File: src/rtl/line_fill_master.sv
// line_fill_master
//
// Fetches one 16-byte instruction-cache line (4 x 32-bit words) over AHB
// with a single 4-beat read burst and streams the returned words back to
// the cache.
//
// Build option:
//   LFM_WRAP_BURST_EN  defined   : critical-word-first. The burst starts at
//                                  miss_addr[3:2] and uses WRAP4.
//                      undefined : the burst always starts at word 0 and uses
//                                  INCR4.
//
// Ports:
//   clk, rstn             clock, synchronous active-low reset
//   miss_req, miss_addr   line fill request and miss byte address
//   miss_ack              request accepted (same-cycle pulse)
//   busy                  fill in progress; stays high through fill_done/fill_err
//   haddr, htrans, hburst,
//   hsize, hwrite         AHB master address-phase outputs (read only)
//   hready, hresp, hrdata AHB slave response
//   fill_valid, fill_idx,
//   fill_data             returned word and its index within the line
//   fill_done             last word of the line (with final fill_valid)
//   fill_err              fill aborted on an AHB ERROR response
module line_fill_master (
  input  logic        clk,
  input  logic        rstn,
  input  logic        miss_req,
  input  logic [31:0] miss_addr,
  output logic        miss_ack,
  output logic        busy,
  output logic [31:0] haddr,
  output logic [1:0]  htrans,
  output logic [2:0]  hburst,
  output logic [2:0]  hsize,
  output logic        hwrite,
  input  logic        hready,
  input  logic        hresp,
  input  logic [31:0] hrdata,
  output logic        fill_valid,
  output logic [1:0]  fill_idx,
  output logic [31:0] fill_data,
  output logic        fill_done,
  output logic        fill_err
);

  localparam logic [1:0] TransIdle   = 2'b00;
  localparam logic [1:0] TransNonseq = 2'b10;
  localparam logic [1:0] TransSeq    = 2'b11;

  typedef enum logic [2:0] {
    StIdle,
    StAddr,
    StBurst,
    StLast,
    StAbort
  } state_e;

  logic [1:0] start_word;
  logic       unused_addr_lsb;

`ifdef LFM_WRAP_BURST_EN
  localparam logic [2:0] BurstType = 3'b010;  // WRAP4
  assign start_word = miss_addr[3:2];
`else
  localparam logic [2:0] BurstType = 3'b011;  // INCR4
  assign start_word = 2'b00;
`endif

  // Byte offset bits never reach the bus; the line is always word-aligned.
  assign unused_addr_lsb = ^miss_addr[3:0];

  state_e      state_q;
  logic [27:0] line_q;   // miss_addr[31:4] of the fill in progress
  logic [1:0]  start_q;  // first word fetched
  logic [1:0]  acnt_q;   // beat number currently in the address phase
  logic [1:0]  dcnt_q;   // beat number currently in the data phase
  logic        dph_q;    // a data phase is outstanding on the bus

  assign hsize  = 3'b010;
  assign hwrite = 1'b0;

  // busy gates acceptance so a request arriving in the fill_done/fill_err
  // cycle waits one cycle, even though the FSM is already back in StIdle.
  assign miss_ack = rstn & (state_q == StIdle) & ~busy & miss_req;

  function automatic logic [31:0] beat_addr(input logic [27:0] line, input logic [1:0] word);
    return {line, word, 2'b00};
  endfunction

  always_ff @(posedge clk) begin
    if (!rstn) begin
      state_q    <= StIdle;
      line_q     <= '0;
      start_q    <= '0;
      acnt_q     <= '0;
      dcnt_q     <= '0;
      dph_q      <= 1'b0;
      haddr      <= '0;
      htrans     <= TransIdle;
      hburst     <= '0;
      busy       <= 1'b0;
      fill_valid <= 1'b0;
      fill_idx   <= '0;
      fill_data  <= '0;
      fill_done  <= 1'b0;
      fill_err   <= 1'b0;
    end else begin
      fill_valid <= 1'b0;
      fill_done  <= 1'b0;
      fill_err   <= 1'b0;

      unique case (state_q)
        StIdle: begin
          busy <= 1'b0;
          if (miss_ack) begin
            state_q <= StAddr;
            busy    <= 1'b1;
            line_q  <= miss_addr[31:4];
            start_q <= start_word;
            acnt_q  <= '0;
            dcnt_q  <= '0;
            dph_q   <= 1'b0;
            haddr   <= beat_addr(miss_addr[31:4], start_word);
            htrans  <= TransNonseq;
            hburst  <= BurstType;
          end
        end

        StAddr, StBurst: begin
          if (dph_q && hresp) begin
            // ERROR on the outstanding beat: drop the pending address phase.
            htrans <= TransIdle;
            if (hready) begin
              fill_err <= 1'b1;
              state_q  <= StIdle;
              dph_q    <= 1'b0;
              hburst   <= '0;
            end else begin
              state_q <= StAbort;
            end
          end else if (hready) begin
            if (dph_q) begin
              fill_valid <= 1'b1;
              fill_data  <= hrdata;
              fill_idx   <= start_q + dcnt_q;
              dcnt_q     <= dcnt_q + 2'd1;
            end
            // The address just accepted becomes the next data phase.
            dph_q <= 1'b1;
            if (acnt_q == 2'd3) begin
              state_q <= StLast;
              htrans  <= TransIdle;
            end else begin
              state_q <= StBurst;
              acnt_q  <= acnt_q + 2'd1;
              haddr   <= beat_addr(line_q, start_q + acnt_q + 2'd1);
              htrans  <= TransSeq;
            end
          end
        end

        StLast: begin
          // Only the final beat's data phase is left.
          if (hresp) begin
            if (hready) begin
              fill_err <= 1'b1;
              state_q  <= StIdle;
              dph_q    <= 1'b0;
              hburst   <= '0;
            end else begin
              state_q <= StAbort;
            end
          end else if (hready) begin
            fill_valid <= 1'b1;
            fill_data  <= hrdata;
            fill_idx   <= start_q + dcnt_q;
            fill_done  <= 1'b1;
            dcnt_q     <= '0;
            state_q    <= StIdle;
            dph_q      <= 1'b0;
            hburst     <= '0;
          end
        end

        StAbort: begin
          // Second cycle of the two-cycle ERROR response.
          if (hready) begin
            fill_err <= 1'b1;
            state_q  <= StIdle;
            dph_q    <= 1'b0;
            hburst   <= '0;
          end
        end

        default: begin
          state_q <= StIdle;
          htrans  <= TransIdle;
        end
      endcase
    end
  end

endmodule
File: config.mk
export PLATFORM = ihp-sg13g2
export DESIGN_NAME = line_fill_master
export DESIGN_NICKNAME = d
export VERILOG_FILES = /design/src/rtl/line_fill_master.sv
export SDC_FILE = /design/constraint.sdc
export NUM_CORES = 1
export LEC_CHECK = 0
export ABC_CLOCK_PERIOD_IN_PS = 1700
export CAP_MARGIN = 20
export CORE_MARGIN = 20
export CORE_UTILIZATION = 33
export CTS_CLUSTER_DIAMETER = 50
export DETAILED_ROUTE_END_ITERATION = 6
export DONT_BUFFER_PORTS = 1
export PLACE_DENSITY = 0.54
export SETUP_SLACK_MARGIN = 0.02
export SKIP_CTS_REPAIR_TIMING = 1
export SLEW_MARGIN = 25
export SYNTH_ARGS = -nofsm -noshare
export SYNTH_HDL_FRONTEND = slang
export SYNTH_SLANG_ARGS = --single-unit
File: constraint.sdc
create_clock -name clk -period 1.7 [get_ports clk]
set_clock_uncertainty 0.15 [all_clocks]
set_input_delay 0.255 -clock clk [delete_from_list [all_inputs] [get_ports clk]]
set_output_delay 0.255 -clock clk [all_outputs]
set_load 0.02 [all_outputs]
==> results.yml <==
worst_setup_path:
  r2r_end: "haddr[31]$_SDFFE_PN0P_"
  startpoint: "state_q[1]$_SDFFE_PN0P_"
  rrSetupSlack_ns: 0.13
  cp.arrival_ns: 1.60
  critPathLaunchType: "flop"
  endpoint_kind: "flop"
  reg2regPathDepth: 8
  rr_startpoint: "state_q[1]$_SDFFE_PN0P_"
  cp_max_fo: 8
  path_class: "reg2reg"
  required_ns: 1.73
finish:
  fin_cells: 754
  syn_to_final_growth_pct: 28.8
  n_antenna_cell: 0
  fillCellCount: 1592
  drive_above_1_share_pct: 4.77
  nets: 818
synthesis:
  ys_seq_elements: 105
  yosysMostFrequentCell: "nand2_1"
  yosys-top-cells-area: "dfrbpq_1 (56%), a21oi_1 (10%), nand2_1 (9.9%), nand2b_1 (6.5%), mux2_1 (5.5%)"
  synth_compound_area_share_pct: 11.6
  synth_comb_area_leader: "simple AND/OR/NAND/NOR gates"
  synthMuxAreaShare_pct: 5.51
  ys_warn_count: 1
  ys_seq_area_share_pct: 55.8
  syn_avg_cell_area_um2: 17.3
  yosysUniqueCellTypes: 30
  synth_xor_area_share_pct: 0.158
  synth_cells: 533
  synthSimpleGateAreaFrac_pct: 19.9
  ys_top_cells_by_count: "nand2_1 (126), dfrbpq_1 (105), a21oi_1 (102)"
  synth_top_cell_by_area: "dfrbpq_1"
  synthFlopType: "dfrbpq_1"
  yosysTopAreaCellShare_pct: 55.8
  syn_area_mm2: 0.00921
sta:
  slew_viol_final: 0
  slew_headroom_pct: 90.4
  drv_fanout: 1
  min_period_ns: 1.57
  tns_ns: 0
  worstMarginPinSlew_ns: 0.240
  rsz0062_at_grt: "no"
  hold_ws_ns: -0.000731
  max_freq_mhz: 636
  finalHoldViolCount: 1
  finalSetupViolCount: 0
  min_period_over_period_pct: 92.5
floorplanning:
  num_rows: 43
  coreArea_mm2: 0.0271
  io_pins: 149
  die_x_um: 207
  start_util_pct: 34.0
  dieArea_mm2: 0.0429
  die_y_um: 207
  tapCellCount: 0
power_and_ir_drop:
  fin_total_pwr_w: 0.00806
  peakVddDrop_v: 0.00773
  p_per_area_mw_per_mm2: 679
  p_leak_nw: 1020
placement:
  dp_cells: 664
  gp_congestion: 0.575
  portBuffers: 0
  dp_hpwl_um: 14600
clock_tree:
  cts.sinks: 105
  htreeDepth: 4
  tritoncts: "built"
  cts_made_buffers: 17
  root_buffer: "buf_8"
  clk_pin_slew_ns: 0.03
  cts_buffer_depth: 2
  insertion_delay_ns: 0.30
global_routing:
  grt_pass1_vias: 3852
  grt_pass1_wl_um: 27200
  grtUsageTotal_pct: 5.76
  antenna_found_initial: 0
  grt_max_degree: 17
  gr-total-overflow: 0
routing:
  remaining_drc_errors: 0
  antenna_left: 0
  vias: 3945
  dr.pass1.iters: 4
  via_per_inst: 5.23
  routed_wirelength_um: 19300
  wl_per_cell_um: 25.6
  drt_iter0_markers: 184
job:
  drv_cap: 0
status:
  outcome: "finished, violations left"
  violations: "hold timing, fanout limit"
hold_path:
  min_from: "rstn"
  hold_end: "dcnt_q[1]$_SDFFE_PN0P_"
  holdPathStages: 3
  hp-class: "in2reg"
[metal layers]
metal   routed length [µm]  part of all wire (%)  GRT usage [%]
Metal5                   0                     0              0
Metal4                 256                   1.3              0
Metal3                9400                    49           10.5
Metal2                9660                    50           12.8
[cells by family after synthesis]
logic type	count (synthesis)
compound gates	116
xor+xnor	1
buf+inv	56
flops	105
mux	28
other cells	2
simple gates	225
[layout by cell type, fill, tap and decap left out, types with 6 or more instances in the layout]
cell type and count:
buf_2 11, buf_1 55, nor3_1 7, nand2_1 126, tielo 6, a21oi_1 102, dlygate4sd3_1 65, tiehi 106
dfrbpq_1 105, mux2_1 28, inv_1 14, o21ai_1 9, buf_16 16, nand2b_1 66
[report_power, final]
group	switching, W	internal (W)
registers	0.000343	0.00390
logic	0.000784	0.000893
clock network	0.000717	0.00142
[worst max-delay path by stage]
stage                                   endpoint  slack, ns  depth (start not counted)
after floorplan           acnt_q[0]$_SDFFE_PN0P_       0.35                          9
after global placement     haddr[8]$_SDFFE_PN0P_       0.10                          7
after detailed placement   haddr[8]$_SDFFE_PN0P_       0.07                          7
after CTS                               miss_ack       0.05                          4
after global routing       haddr[8]$_SDFFE_PN0P_      0.004                          8
final                     haddr[31]$_SDFFE_PN0P_       0.13                          8
[through the flow]
step | cell area (µm²) | setup slack (ns) | util (%)
floorplan | 10000 | 0.350 | -
global placement | 10000 | 0.104 | 37.0
detailed placement | 10000 | 0.0696 | 37.0
CTS | 10800 | 0.0462 | 39.9
global route | 11900 | 0.00355 | 43.9
finish | 11900 | 0.127 | 43.9
[layout make-up]
type	instances	area, µm²	area share (%)
flip-flops and latches	105	5140	43.3
clock inverters	7	38.1	0.321
inverters	7	38.1	0.321
multi-input cells	370	3430	28.9
tie cells	112	813	6.85
repair buffers	136	1660	14.0
clock buffers	17	749	6.31
[critical path, cell delays in order (launching register included)]
cell and delay (ns):
dfrbpq_1 0.26, xor2_1 0.18, and2_1 0.14, buf_4 0.13, buf_2 0.15, buf_2 0.16, mux2_1 0.18, nand2_1 0.04
a21oi_1 0.06
[state kept, by name (all words and copies together), names as in the netlist]
register    flops
fill_err        1
fill_valid      1
fill_data      32
dph_q           1
haddr          29
line_q         28
state_q         3
fill_idx        2
busy            1
hburst          1
fill_done       1
dcnt_q          2
htrans          2
acnt_q          1
No activity file was read; power rests on OpenSTA's default activity.
